[config.mk]
export PLATFORM = ihp-sg13g2
export DESIGN_NAME = tabuleiro_pecas
export DESIGN_NICKNAME = d
export VERILOG_FILES = /design/src/rtl/tabuleiro_pecas.sv
export SDC_FILE = /design/constraint.sdc
export NUM_CORES = 1
export LEC_CHECK = 0
export ABC_AREA = 1
export BUFFER_PORTS_ARGS = -buffer_cell sg13g2_buf_4
export CAP_MARGIN = 30
export CORE_ASPECT_RATIO = 0.75
export CORE_MARGIN = 20
export CORE_UTILIZATION = 67
export DETAILED_ROUTE_END_ITERATION = 8
export GPL_TIMING_DRIVEN = 1
export MAX_ROUTING_LAYER = Metal4
export PLACE_DENSITY = 0.91
export SYNTH_ARGS = -nofsm -noshare
export SYNTH_HDL_FRONTEND = slang
export SYNTH_SLANG_ARGS = --single-unit
[constraint.sdc]
create_clock -name clk -period 4.4 [get_ports clk]
set_clock_uncertainty 0.2 [all_clocks]
set_input_delay 0.44 -clock clk [delete_from_list [all_inputs] [get_ports clk]]
set_output_delay 0.44 -clock clk [all_outputs]
set_load 0.02 [all_outputs]
[src/rtl/tabuleiro_pecas.sv]
// tabuleiro_pecas: board store and conflict checker for the placement phase.
//
// Takes a candidate piece (player, type, origin, direction, orientation),
// walks its cells one per clock, flags a conflict if any cell leaves the
// 8x8 board or hits an occupied cell, and on commit writes the cells into
// the selected player's board while counting occupied cells per player.
//
// Optional build macro: HIDROAVIAO_L_EN -- tipo 2 becomes an L shape whose
// third cell is cell 1 shifted +1 along the other axis.
//
// Ports:
//   clk                    system clock, rising edge
//   reset                  asynchronous clear, active-low
//   limpa                  synchronous clear of boards, counters and FSM
//   verifica               start a check (OCIOSO or AGUARDA)
//   armazena               commit the last checked piece (AGUARDA)
//   jogador, tipo, X1, Y1, direcao, orientacao   candidate piece
//   rd_jogador, rd_x, rd_y read-port address
//   rd_ocupado             combinational occupancy of the addressed cell
//   conflito               result of the last check (valid while pronto)
//   pronto                 high while waiting for commit/restart
//   ocupado                high while checking or writing
//   celulas_j0, celulas_j1 occupied-cell count per player (0..64)
module tabuleiro_pecas #(
  parameter int TAM = 8
) (
  input  logic       clk,
  input  logic       reset,
  input  logic       limpa,
  input  logic       verifica,
  input  logic       armazena,
  input  logic       jogador,
  input  logic [2:0] tipo,
  input  logic [2:0] X1,
  input  logic [2:0] Y1,
  input  logic       direcao,
  input  logic       orientacao,
  input  logic       rd_jogador,
  input  logic [2:0] rd_x,
  input  logic [2:0] rd_y,
  output logic       rd_ocupado,
  output logic       conflito,
  output logic       pronto,
  output logic       ocupado,
  output logic [6:0] celulas_j0,
  output logic [6:0] celulas_j1
);

  localparam int NCEL = 2 * TAM * TAM;

  typedef enum logic [1:0] {
    OCIOSO   = 2'd0,
    VERIFICA = 2'd1,
    AGUARDA  = 2'd2,
    GRAVA    = 2'd3
  } estado_t;

  estado_t         estado;
  logic [NCEL-1:0] tabuleiro;

  // Latched piece
  logic       jog_l;
  logic [2:0] tipo_l;
  logic [2:0] x_l;
  logic [2:0] y_l;
  logic       dir_l;
  logic       ori_l;
  logic [2:0] k;

  // Cell count of a piece type; 0 marks an invalid type.
  function automatic logic [2:0] comprimento(input logic [2:0] t);
    case (t)
      3'd0:    comprimento = 3'd5;
      3'd1:    comprimento = 3'd4;
      3'd2:    comprimento = 3'd3;
      3'd3:    comprimento = 3'd2;
      3'd4:    comprimento = 3'd1;
      default: comprimento = 3'd0;
    endcase
  endfunction

  logic [2:0]        len;
  logic              ultima;
  logic signed [3:0] ks;
  logic signed [3:0] off;
  logic signed [3:0] cx;
  logic signed [3:0] cy;
  logic              fora;
  logic [6:0]        idx;
  logic              ocup_cel;

  assign len    = comprimento(tipo_l);
  assign ultima = (k == 3'(len - 3'd1));

  // Coordinates of cell k. Results live in 4-bit signed space: anything
  // below 0 or above 7 (x+4 peaks at 11) has bit 3 set, so bit 3 alone
  // flags an off-board cell with no wrap-around.
  always_comb begin
    ks  = signed'({1'b0, k});
    off = ori_l ? -ks : ks;
    cx  = signed'({1'b0, x_l});
    cy  = signed'({1'b0, y_l});
    if (!dir_l)
      cx = cx + off;
    else
      cy = cy + off;
`ifdef HIDROAVIAO_L_EN
    // L-shaped hidroaviao: third cell sits beside cell 1 on the other
    // axis, always in the increasing direction.
    if (tipo_l == 3'd2 && k == 3'd2) begin
      if (!dir_l) begin
        cx = signed'({1'b0, x_l}) + (ori_l ? -4'sd1 : 4'sd1);
        cy = signed'({1'b0, y_l}) + 4'sd1;
      end else begin
        cy = signed'({1'b0, y_l}) + (ori_l ? -4'sd1 : 4'sd1);
        cx = signed'({1'b0, x_l}) + 4'sd1;
      end
    end
`endif
    fora     = cx[3] | cy[3];
    idx      = {jog_l, cy[2:0], cx[2:0]};
    ocup_cel = tabuleiro[idx];
  end

  assign rd_ocupado = tabuleiro[{rd_jogador, rd_y, rd_x}];

  always_ff @(posedge clk or negedge reset) begin
    if (!reset) begin
      estado     <= OCIOSO;
      tabuleiro  <= '0;
      celulas_j0 <= '0;
      celulas_j1 <= '0;
      conflito   <= 1'b0;
      pronto     <= 1'b0;
      ocupado    <= 1'b0;
      jog_l      <= 1'b0;
      tipo_l     <= '0;
      x_l        <= '0;
      y_l        <= '0;
      dir_l      <= 1'b0;
      ori_l      <= 1'b0;
      k          <= '0;
    end else if (limpa) begin
      estado     <= OCIOSO;
      tabuleiro  <= '0;
      celulas_j0 <= '0;
      celulas_j1 <= '0;
      conflito   <= 1'b0;
      pronto     <= 1'b0;
      ocupado    <= 1'b0;
      k          <= '0;
    end else begin
      case (estado)
        OCIOSO: begin
          if (verifica) begin
            jog_l   <= jogador;
            tipo_l  <= tipo;
            x_l     <= X1;
            y_l     <= Y1;
            dir_l   <= direcao;
            ori_l   <= orientacao;
            k       <= '0;
            ocupado <= 1'b1;
            estado  <= VERIFICA;
          end
        end

        VERIFICA: begin
          if (len == 3'd0 || fora || ocup_cel) begin
            conflito <= 1'b1;
            pronto   <= 1'b1;
            ocupado  <= 1'b0;
            estado   <= AGUARDA;
          end else if (ultima) begin
            conflito <= 1'b0;
            pronto   <= 1'b1;
            ocupado  <= 1'b0;
            estado   <= AGUARDA;
          end else begin
            k <= k + 3'd1;
          end
        end

        AGUARDA: begin
          if (armazena) begin
            pronto <= 1'b0;
            k      <= '0;
            if (!conflito) begin
              ocupado <= 1'b1;
              estado  <= GRAVA;
            end else begin
              estado <= OCIOSO;
            end
          end else if (verifica) begin
            jog_l   <= jogador;
            tipo_l  <= tipo;
            x_l     <= X1;
            y_l     <= Y1;
            dir_l   <= direcao;
            ori_l   <= orientacao;
            k       <= '0;
            pronto  <= 1'b0;
            ocupado <= 1'b1;
            estado  <= VERIFICA;
          end
        end

        GRAVA: begin
          tabuleiro[idx] <= 1'b1;
          if (jog_l)
            celulas_j1 <= celulas_j1 + 7'd1;
          else
            celulas_j0 <= celulas_j0 + 7'd1;
          if (ultima) begin
            ocupado <= 1'b0;
            estado  <= OCIOSO;
          end else begin
            k <= k + 3'd1;
          end
        end

        default: estado <= OCIOSO;
      endcase
    end
  end

endmodule

# Yosys cells after proc, flatten, opt, wreduce, memory -nomap -nowiden
# Cells that the tools add are included.
# op_classes
order_cmp	3
n_addsub	7
reduce_logical	18
bitwise_logic	3
n_eq_ne	15
muxes	67
# ops
operator	count
two-way mux 128 bit	2
bitwise OR 128 bit	1
two-way mux 7 bit	6
two-way mux 3 bit	11
two-way mux 1 bit	24
one-hot mux 3 bit (2 select lines)	3
< comparator 7 x 8 -> 1 bit, second input constant	2
one-hot mux 3 bit (5 select lines)	1
adder 7 x 1 -> 7 bit, second input constant	2
binary-select mux 1 bit (select 7 bit)	2
two-way mux 2 bit	7
two-way mux 4 bit	3
!= test 4 bit, second input constant	3
one-hot mux 3 bit (4 select lines)	1
adder 4 bit	2
one-hot mux 1 bit (2 select lines)	4
one-hot mux 2 bit (4 select lines)	1
AND reduction 2 bit	4
nonzero test 2 bit	4
demux 1 bit (select 7 bit)	1
>= comparator 7 x 1 -> 1 bit, second input constant	1
== test 3 x 2 -> 1 bit, second input constant	2
logical NOT 3 bit	2
!= test 3 bit, second input constant	2
other kinds (17)	22
# totals
input_bits	24
output_inout_bits	18
register_bits	162
elab_cells	127

# Logic depth before layout (Yosys ltp)
# Gate-level depths: netlist of the first run.
# logic_depth
ltp_word	11
mapped_depth	29
depth_no_buf	26

# Worst setup path after synthesis of the first run
# No wires, ideal clock.
# synth_path
kind	input to output
start	in rd_x[2]
end	out rd_ocupado
required_time_ps	3760
cell_stages	11
n_path_buf	4
t_arrival_ps	1616
setup_slack_ps	2144
cell_sequence	buf_1 -> buf_1 -> buf_1 -> buf_1 -> o21ai_1 -> nand3_1 -> a21oi_1 -> nor3_1 -> a21oi_1 -> a21o_1 -> o21ai_1
# synth_between
elab_chain_cells	2
# synth_rtl
item	line	text
from (decl)	39	input logic [2:0] rd_x,
binary-select mux 1 bit (select 7 bit)	125	assign rd_ocupado = tabuleiro[{rd_jogador, rd_y, rd_x}];
two-way mux 1 bit (not written as such)	125	
to (decl)	41	output logic rd_ocupado,
# Every way passes these cells. The select of a mux whose other input is x is not followed.

# Worst setup path after layout of the first run
# layout_path
start	reg k[0]
end	reg k[2]
# layout_between
elab_chain_cells	8
elab_cells_between_ends	18
cone_classes	add/sub (4); eq/ne (2); mux (9); bitwise (1); reduce/logical (2)
# layout_rtl
item	line	text
from (decl)	68	logic [2:0] k;
from (signal assigned)	180	k <= k + 3'd1;
from (signal assigned)	218	k <= k + 3'd1;
negator 3 -> 4 bit	100	off = ori_l ? -ks : ks;
two-way mux 4 bit	100	
adder 4 bit, on equally long branches	104, 106	
two-way mux 4 bit	103	if (!dir_l)
binary-select mux 1 bit (select 7 bit) / bitwise OR 1 bit (equally long branches)	122, 120	
two-way mux 1 bit (not written as such) / logical OR 1 bit (equally long branches)	122, 169	
logical OR 1 bit	169	if (len == 3'd0 || fora || ocup_cel) begin
!= test 3 bit (no line)	-	
# Several ways; a longest one is shown, not always the timed one. The select of a mux whose other input is x is not followed.
# A chain may end at the register's enable or synchronous reset.

==> results of run 1 <==
==> final cells by class <==
type                    instances  area [um2]
repair buffers                157        1450
inverters                     109         610
clock buffers                  49        1500
clock inverters                 2        10.9
multi-input cells             950        8280
flip-flops and latches        162        7940
fillers                      1039        5620
==> metrics by stage <==
stage / util, % / hold slack, ns / instances / setup WS [ns] / instance area (um2)
after detailed placement: 71.8 / 0.0900 / 1377 / 1.24 / 18300
after CTS: 77.8 / 0.0105 / 1428 / 1.17 / 19800
after global routing: 77.9 / 0.0217 / 1429 / 0.847 / 19800
after floorplan: - / 0.0696 / 1295 / 2.14 / 17600
final: 77.9 / 0.0376 / 1429 / 1.01 / 19800
after global placement: 71.8 / 0.0809 / 1377 / 1.37 / 18300
==> registers in the layout, summed over array words and instances, names as in the netlist <==
register / count
tabuleiro: 128
k: 3
celulas_j0: 7
estado: 2
conflito: 1
celulas_j1: 7
tipo_l: 3
ocupado: 1
y_l: 3
dir_l: 1
ori_l: 1
pronto: 1
x_l: 3
jog_l: 1
==> cells in the mapped netlist, drive strengths merged, types with 6 or more instances <==
cell type	number	area (um2)
nand3	53	481
nor2	189	1470
nand4	18	196
dfrbpq	162	7940
nand2	325	2570
xnor2	9	131
nor3	24	232
mux2	6	109
a22oi	12	130
nand2b	10	96.2
a21oi	209	1930
inv	109	610
o21ai	76	689
buf	74	778
==> metal layers <==
metal   part of all wire (%)  up-vias  wire, um  GRT usage, %
Metal4                    10        0      4270         0.837
Metal3                    47      709     20100          23.2
Metal1                     -     4629         -             -
Metal2                    43     4488     18300          31.8
Metal5                     0        -         0             -
==> report_power, final <==
part           switching, mW  internal, mW
Sequential            0.0802          2.16
Clock                  0.498          1.08
Combinational           1.00         0.303
Total                   1.58          3.55
==> logic make-up (layout without fill, tap and decap cells) <==
family | count (synthesis) | after routing | synth area share (%)
AND/OR/NAND/NOR | 629 | 629 | 29.3
AO/OA/AOI/OAI | 305 | 305 | 16.3
buffers and inverters | 183 | 317 | 7.89
flip-flops | 162 | 162 | 45.1
XOR/XNOR | 10 | 10 | 0.825
multiplexers | 6 | 6 | 0.619
==> worst min-delay path by stage <==
stage               slack (ns)          start            end
CTS                       0.01          Y1[2]         y_l[2]
finish                    0.04          Y1[2]         y_l[2]
global route              0.02          X1[2]         x_l[2]
floorplan                 0.07  tabuleiro[20]  tabuleiro[20]
detailed placement        0.09  celulas_j0[6]  celulas_j0[6]
global placement          0.08  celulas_j1[6]  celulas_j1[6]
==> critical path: stages, from the launching register on <==
cell      delay [ns]
dfrbpq_1        0.23
buf_1           0.19
nand2_2         0.13
nand3_1         0.13
nand2_2         0.10
nand2_2         0.05
nand2_1         0.05
nand2_1         0.05
nand2_2         0.07
o21ai_1         0.38
buf_1           0.28
nand2_2         0.11
nor2_2          0.22
buf_1           0.27
nand2_1         0.10
nand2_1         0.05
nor2_1          0.04
a21oi_1         0.10
nor2_2          0.05
nand2_1         0.05
nand2_2         0.04
nand2_1         0.05
nor2b_2         0.05
nand2_2         0.05
nand2_2         0.07
nand2_2         0.07
nand2_1         0.06
o21ai_1         0.04
==> timing repair <==
item,4_1_cts,5_1_grt
hold buffers,0,1
resized for setup,0,0
endpoints found under the hold margin,0,1
==> flow_metrics.py, run 1 <==
metrics = {
    "routing": {
        "wl_per_cell_um": 29.8,
        "vias": 9826,
        "drtPass1Iterations": 5,
        "antenna_left": 0,
        "drt-total-wl_um": 42600,
        "drt-initial-drc-count": 935,
        "viasPerCell": 6.88,
        "drc": 0,
    },
    "global_routing": {
        "grt_pass1_vias": 9595,
        "grt_max_degree": 17,
        "grt_pass1_wl_um": 66000,
        "antenna_found_initial": 0,
        "gr-usage-all-layers_pct": 19.0,
        "grt.overflow.total": 0,
    },
    "floorplan": {
        "n_tap_cell": 0,
        "core_area_mm2": 0.0254,
        "die_area_mm2": 0.0410,
        "start_util_pct": 69.3,
        "placement_rows": 36,
        "die_w_um": 227,
        "dieHeight_um": 180,
        "io_pins": 42,
    },
    "final_layout": {
        "final_cell_mix": "nand2_1 (267), a21oi_1 (202), dfrbpq_1 (162), nor2_1 (161), buf_1 (114)",
        "syn_to_final_growth_pct": 12.4,
        "final_nets": 1453,
        "diodes": 0,
        "layout-drive-gt1-share_pct": 13.7,
        "final_common_cell": "nand2_1",
    },
    "critical_path": {
        "path_max_fanout": 8,
        "worstSetupEndpoint": "k[2]",
        "reg2reg_slack_ns": 1.01,
        "worstPathRequired_ns": 4.44,
        "crit_path_start_kind": "register",
        "reg2reg_depth": 27,
        "cp-end-kind": "register",
        "crit_type": "register to register",
        "r2r-start": "k[0]",
        "crit_arrival_ns": 3.43,
        "crit_start": "k[0]",
        "reg2reg_to": "k[2]",
    },
    "placement": {
        "hpwl_um": 31200,
        "portBuffers": 41,
        "gp_congestion": 0.722,
    },
    "outcome": {
        "violations": "fanout limit",
        "status": "complete, but fails checks",
    },
    "timing": {
        "fmax_mhz": 295,
        "fanout_violations": 1,
        "tightest_slew_ns": 0.634,
        "maxSlewHeadroom_pct": 74.7,
        "setup_viol": 0,
        "setup_tns_ns": 0,
        "post-route-period-util_pct": 77.0,
        "rsz0062_at_grt": "false",
        "hold_viol": 0,
        "drv_slew": 0,
        "fin_crit_ns": 3.39,
    },
    "synth": {
        "yosysSeqAreaShare_pct": 45.1,
        "syn_area_mm2": 0.0176,
        "yosysWarnings": 1,
        "syn_nets": 1319,
        "ys_types": 34,
        "ys.flop_type": "dfrbpq_1",
        "avgSynthCellArea_um2": 13.6,
        "ys_seq_elements": 162,
        "netlist_instances": 1295,
    },
    "power_and_ir_drop": {
        "leakagePower_nw": 491,
        "p_total_mw": 5.13,
        "ir_drop_v": 0.00489,
        "p_per_area_mw_per_mm2": 259,
    },
    "clocking": {
        "cts_tree": "done",
        "cts.clk_slew.worst_paths_ns": 0.03,
        "clkLatencyLatePin_ns": 0.38,
        "cts_setup_buffers": 0,
        "numCtsBuffers": 49,
        "htree_levels": 5,
        "cts_sinks": 162,
        "cts_buffer_depth": 3,
        "root_buffer": "buf_8",
    },
    "run": {
        "maxCapViolCount": 0,
    },
    "worst_hold_path": {
        "holdPathStages": 3,
        "hp-class": "input pin to register",
    },
}
Note: power is estimated with default switching activity, not from simulation.
==> run 2: changes to the inputs <==
--- a/config.mk
+++ b/config.mk
@@ -10,11 +10,11 @@
 export CAP_MARGIN = 30
 export CORE_ASPECT_RATIO = 0.75
 export CORE_MARGIN = 20
-export CORE_UTILIZATION = 67
+export CORE_UTILIZATION = 62
 export DETAILED_ROUTE_END_ITERATION = 8
 export GPL_TIMING_DRIVEN = 1
 export MAX_ROUTING_LAYER = Metal4
-export PLACE_DENSITY = 0.91
+export PLACE_DENSITY = 0.86
 export SYNTH_ARGS = -nofsm -noshare
 export SYNTH_HDL_FRONTEND = slang
 export SYNTH_SLANG_ARGS = --single-unit
==> constraint.sdc (replaced) <==
create_clock -name clk -period 3.3 [get_ports clk]
set_clock_uncertainty 0.2 [all_clocks]
set_input_delay 0.33 -clock clk [delete_from_list [all_inputs] [get_ports clk]]
set_output_delay 0.33 -clock clk [all_outputs]
set_load 0.02 [all_outputs]
==> run 2 against run 1 <==
Effect of this change:
- the flow still finishes with violations (fanout limit)
- utilization is 4.1 points lower
- flip-flop and latch count unchanged
- worst setup slack worse by 0.74 ns
- first-iteration DRC count shrank 36%
- sequential power increased by 33%
- critical path type unchanged
- critical endpoint is now k[0]
==> flow_metrics.py, run 2 (synthesis gave the netlist of run 1 again) <==
metrics = {
    "worst_hold_path": {
        "hp-class": "input pin to register",
    },
    "power_and_ir_drop": {
        "ir_drop_v": 0.0147,
        "leakagePower_nw": 581,
        "p_total_mw": 6.86,
        "p_per_area_mw_per_mm2": 342,
    },
    "critical_path": {
        "worstPathRequired_ns": 3.33,
        "crit_path_start_kind": "register",
        "cp_common_cell": "nand2_1",
        "crit_arrival_ns": 3.06,
        "cp_slowest_cell": "nor2b_1",
        "crit_type": "register to register",
        "path_delay_family": "simple AND/OR/NAND/NOR gates",
        "path_max_fanout": 8,
        "crit_buf_inv": 2,
        "cp-end-kind": "register",
        "slowest_delay_ns": 0.28,
    },
    "clocking": {
        "cts.clk_slew.worst_paths_ns": 0.03,
        "htree_levels": 5,
        "ctsResizeCount": 0,
        "clkLatencyLatePin_ns": 0.38,
        "numCtsBuffers": 49,
        "cts_buffer_depth": 3,
        "root_buffer": "buf_8",
        "cts_tree": "done",
        "cts_sinks": 162,
    },
    "routing": {
        "drt-initial-drc-count": 599,
        "vias": 9689,
        "drt-total-wl_um": 41900,
        "wl_per_cell_um": 29.0,
        "drtPass1Iterations": 5,
        "antenna_left": 0,
        "viasPerCell": 6.72,
        "drc": 0,
    },
    "floorplan": {
        "dieHeight_um": 186,
        "io_pins": 42,
        "die_w_um": 235,
        "n_tap_cell": 0,
        "placement_rows": 37,
        "core_area_mm2": 0.0271,
        "start_util_pct": 64.9,
        "die_area_mm2": 0.0436,
    },
    "final_layout": {
        "final_nets": 1466,
        "final_common_cell": "nand2_1",
        "syn_to_final_growth_pct": 13.7,
        "diodes": 0,
        "largest_reg_flops": 128,
        "layout-drive-gt1-share_pct": 14.1,
        "fin_area_mm2": 0.0200,
        "largest_register": "tabuleiro",
        "fin_cells": 1442,
        "final_cell_mix": "nand2_1 (267), a21oi_1 (202), dfrbpq_1 (162), nor2_1 (161), buf_1 (107)",
        "reg.largest.list": "tabuleiro (128), celulas_j0 (7), celulas_j1 (7)",
    },
    "placement": {
        "portBuffers": 41,
        "postPlaceCellArea_mm2": 0.0183,
        "gp_congestion": 0.664,
        "dp.cells": 1376,
        "hpwl_um": 30900,
    },
    "global_routing": {
        "grt.overflow.total": 0,
        "grt_pass1_vias": 9564,
        "grt_max_degree": 17,
        "grt_pass1_wl_um": 65400,
        "antenna_found_initial": 0,
        "gr-usage-all-layers_pct": 18.0,
    },
    "timing": {
        "setup_viol": 0,
        "fin_crit_ns": 3.03,
        "post-route-period-util_pct": 91.8,
        "fanout_violations": 1,
        "hold_viol": 0,
        "rsz0062_at_grt": "false",
        "maxSlewHeadroom_pct": 74.4,
        "setup_tns_ns": 0,
        "drv_slew": 0,
        "fmax_mhz": 330,
        "tightest_slew_ns": 0.643,
    },
    "outcome": {
        "status": "complete, but fails checks",
        "violations": "fanout limit",
    },
    "run": {
        "maxCapViolCount": 0,
    },
}
## run 2: final timing paths
| check | endpoint | startpoint | slack, ns | cells after the start |
|---|---|---|---|---|
| min | k[1] | verifica | 0.06 | 4 |
| min in group asynchronous | tabuleiro[80] | reset | 0.36 | 2 |
| max | k[0] | k[1] | 0.27 | 27 |
| max in group asynchronous | tabuleiro[76] | reset | 1.78 | 5 |
| min reg2reg | pronto | pronto | 0.10 | 2 |
| max reg2reg | k[0] | k[1] | 0.27 | 27 |
## run 2: power breakdown
group          internal, mW  total (mW)  switching [mW]
combinational         0.434        1.75            1.31
sequential             2.89        2.99           0.106
clock                  1.44        2.12           0.678
total                  4.76        6.86            2.10
## run 2: worst register-to-register path, delay by kind of cell (launching register included)
kind / cells / stage delay [ns]
buffers and inverters: 2 / 0.32
flip-flops: 1 / 0.25
AND/OR/NAND/NOR: 24 / 2.05
AO/OA/AOI/OAI: 1 / 0.06
## run 2: cell type report
class | instances | area [um2]
fillers | 1192 | 7110
flip-flops and latches | 162 | 7940
repair buffers | 170 | 1680
inverters | 109 | 610
multi-input cells | 950 | 8280
clock inverters | 2 | 10.9
clock buffers | 49 | 1500
## run 2: through the flow
| step | hold slack, ns | utilization (%) | setup slack [ns] |
|---|---|---|---|
| floorplan | 0.0696 | - | 1.08 |
| global placement | 0.0784 | 67.4 | 0.501 |
| detailed placement | 0.0912 | 67.4 | 0.405 |
| CTS | 0.0437 | 73.7 | 0.347 |
| global route | 0.0605 | 73.8 | 0.0232 |
| finish | 0.0604 | 73.8 | 0.271 |
## run 2: timing repair
action                                  4_1_cts  5_1_grt
setup buffers                                 0        2
hold buffers                                 13        0
endpoints found under the setup margin        0        1
endpoints found under the hold margin        14        0
## run 2: layer usage
layer	wire length (um)	vias up	global-route usage (%)
Metal5	0	-	-
Metal4	3400	0	0.585
Metal3	20100	598	22.3
Metal2	18400	4439	29.9
Metal1	-	4652	-
==> run 3: changes to the inputs <==
--- a/config.mk
+++ b/config.mk
@@ -10,11 +10,12 @@
 export CAP_MARGIN = 30
 export CORE_ASPECT_RATIO = 0.75
 export CORE_MARGIN = 20
-export CORE_UTILIZATION = 62
+export CORE_UTILIZATION = 24
 export DETAILED_ROUTE_END_ITERATION = 8
 export GPL_TIMING_DRIVEN = 1
 export MAX_ROUTING_LAYER = Metal4
-export PLACE_DENSITY = 0.86
+export PLACE_DENSITY = 0.41
+export SETUP_SLACK_MARGIN = 0.3
 export SYNTH_ARGS = -nofsm -noshare
 export SYNTH_HDL_FRONTEND = slang
 export SYNTH_SLANG_ARGS = --single-unit
==> run 3 against run 2 <==
Effect of this change:
- the run still ends with fanout limit unresolved
- combinational power up 15%
- die area up 120%
- flip-flop and latch count unchanged
- sequential power about the same
- final cell count up 2.1%
- worst setup slack better by 0.21 ns
- worst hold slack worse by 0.015 ns
- sequential share of layout area down 1.9 points
- critical path depth down 3
- non-clock buffer count up 30
- critical endpoint is now pronto
- largest cell class unchanged
- highest routed layer unchanged
==> flow_metrics.py, run 3 (synthesis gave the netlist of run 1 again) <==
metrics = {
    "global_routing": {
        "use_metal4_pct": 0,
        "grt_pass1_vias": 9840,
        "grt_max_degree": 17,
        "grt_pass1_wl_um": 75500,
        "grt.metal3_usage_pct": 13.8,
        "grt.overflow.total": 0,
        "antenna_found_initial": 0,
        "grtUsagemetal2_pct": 13.8,
        "gr-usage-all-layers_pct": 9.55,
        "busiest_layer": "Metal3",
    },
    "power_and_ir_drop": {
        "p_comb_share_pct": 25.2,
        "seq_power_share_pct": 37.5,
        "p_per_area_mw_per_mm2": 380,
        "leakagePower_nw": 3290,
        "internal_power_mw": 5.58,
        "power_switching_mw": 2.40,
        "switching_share_pct": 30.1,
        "pwr-share-clk_pct": 37.3,
        "ir_drop_v": 0.0136,
    },
    "timing": {
        "rsz0062_at_grt": "true",
        "drv_slew": 0,
        "setup_viol": 0,
        "fin_crit_ns": 2.82,
        "maxSlewHeadroom_pct": 68.6,
        "hold_viol": 0,
        "tightest_slew_ns": 0.788,
        "setup_tns_ns": 0,
        "fanout_violations": 1,
        "post-route-period-util_pct": 85.6,
        "fmax_mhz": 354,
    },
    "placement": {
        "portBuffers": 41,
        "postPlaceCellArea_mm2": 0.0185,
        "hpwl_um": 39100,
        "gp_congestion": 0.577,
    },
    "floorplan": {
        "die_area_mm2": 0.0968,
        "core_area_mm2": 0.0721,
        "n_tap_cell": 0,
        "io_pins": 42,
        "dieHeight_um": 275,
        "start_util_pct": 24.4,
        "die_w_um": 353,
        "placement_rows": 61,
    },
    "critical_path": {
        "r2r-start": "k[1]",
        "cp-end-kind": "register",
        "crit_type": "register to register",
        "reg2reg_to": "pronto",
        "reg2reg_slack_ns": 0.48,
        "worstPathRequired_ns": 3.27,
        "crit_arrival_ns": 2.80,
        "crit_path_start_kind": "register",
        "reg2reg_depth": 24,
        "path_max_fanout": 8,
    },
    "clocking": {
        "cts_sinks": 162,
        "numCtsBuffers": 49,
        "cts_buffer_depth": 3,
        "clkLatencyLatePin_ns": 0.29,
        "cts.clk_slew.worst_paths_ns": 0.02,
        "cts_tree": "done",
        "root_buffer": "buf_16",
        "htree_levels": 5,
    },
    "routing": {
        "viasPerCell": 6.24,
        "wl_per_cell_um": 34.9,
        "vias": 9181,
        "drc": 0,
        "drtPass1Iterations": 5,
        "drt-initial-drc-count": 446,
        "antenna_left": 0,
        "drt-total-wl_um": 51300,
    },
    "run": {
        "maxCapViolCount": 0,
    },
    "final_layout": {
        "final_nets": 1496,
        "fin_area_mm2": 0.0210,
        "syn_to_final_growth_pct": 19.5,
        "fillers": 4947,
        "largest_register": "tabuleiro",
        "final_common_cell": "nand2_1",
        "largest_reg_flops": 128,
        "diodes": 0,
        "final_cell_mix": "nand2_1 (267), a21oi_1 (202), dfrbpq_1 (162), nor2_1 (160), buf_1 (126)",
        "reg.largest.list": "tabuleiro (128), celulas_j0 (7), celulas_j1 (7)",
        "layout-drive-gt1-share_pct": 14.9,
    },
    "worst_hold_path": {
        "holdPathStages": 2,
        "hold_end": "tipo_l[0]",
        "hp-class": "input pin to register",
        "hold_start": "tipo[0]",
    },
    "outcome": {
        "status": "complete, but fails checks",
        "violations": "fanout limit",
    },
}
run 3: cell count changes in the layout (fill, tap and decap cells not counted), sizes merged:
cell         delta
buf            +32
dlygate4sd3     -2
run 3: repair_timing:
item / in CTS / in global routing
hold endpoints to repair: 11 / 0
hold buffers: 11 / 0
pin swaps: 1 / 5
setup endpoints to repair: 16 / 18
gates resized for setup: 0 / 6
setup buffers: 2 / 10
run 3: how the worst max path moves through the flow:
stage | to | slack [ns] | from
after global routing | k[2] | 0.28 | k[0]
after detailed placement | pronto | 0.21 | k[1]
final | pronto | 0.48 | k[1]
after floorplan | pronto | 1.08 | k[0]
after global placement | estado[1] | 0.31 | k[1]
after CTS | k[2] | 0.35 | k[1]
run 3: worst max-delay path: stages (launching register included):
cell,delay (ns)
dfrbpq_1,0.24
inv_1,0.08
nand2_2,0.07
nand3_1,0.17
a21oi_1,0.13
a21oi_2,0.07
nand2_1,0.05
nand3_1,0.10
nand2_2,0.09
buf_2,0.16
nand2_2,0.08
nor2_2,0.20
buf_4,0.22
nand2_1,0.06
nand2_1,0.07
nor2_1,0.05
a21oi_2,0.06
nor2_2,0.05
nand2_2,0.04
nand2_2,0.07
nor2b_2,0.12
nand4_1,0.06
buf_2,0.10
nand3_1,0.09
nand2_2,0.05
run 3: metrics by stage:
stage	worst slack, ns	utilization, %	std cells	power, mW	hold WS (ns)
2_1_floorplan	1.08	-	1295	4.23	0.0696
3_3_place_gp	0.314	25.7	1398	4.93	0.0780
3_5_place_dp	0.207	25.7	1398	4.91	0.0836
4_1_cts	0.350	29.0	1462	7.93	0.00613
5_1_grt	0.278	29.2	1472	8.30	0.0134
6_report	0.476	29.2	1472	7.98	0.0453
run 3: final cells by class:
class,instances,area (um2),area share (%)
multi-input cells,950,8280,39.4
flip-flops and latches,162,7940,37.7
clock inverters,2,10.9,0.0518
inverters,109,610,2.90
repair buffers,200,1960,9.34
clock buffers,49,2220,10.6
run 3: metal layers:
layer | routed length, um | vias to the layer above
Metal2 | 23000 | 4348
Metal4 | 677 | 0
Metal5 | 0 | -
Metal3 | 27700 | 125
Metal1 | - | 4708
run 3: power groups by stage:
stage | clock network, mW | registers, mW | logic (mW)
floorplan | 0 | 2.98 | 1.25
global placement | 0 | 3.02 | 1.91
detailed placement | 0 | 3.01 | 1.90
CTS | 3.00 | 3.00 | 1.93
global route | 3.09 | 3.01 | 2.19
finish | 2.98 | 3.00 | 2.01
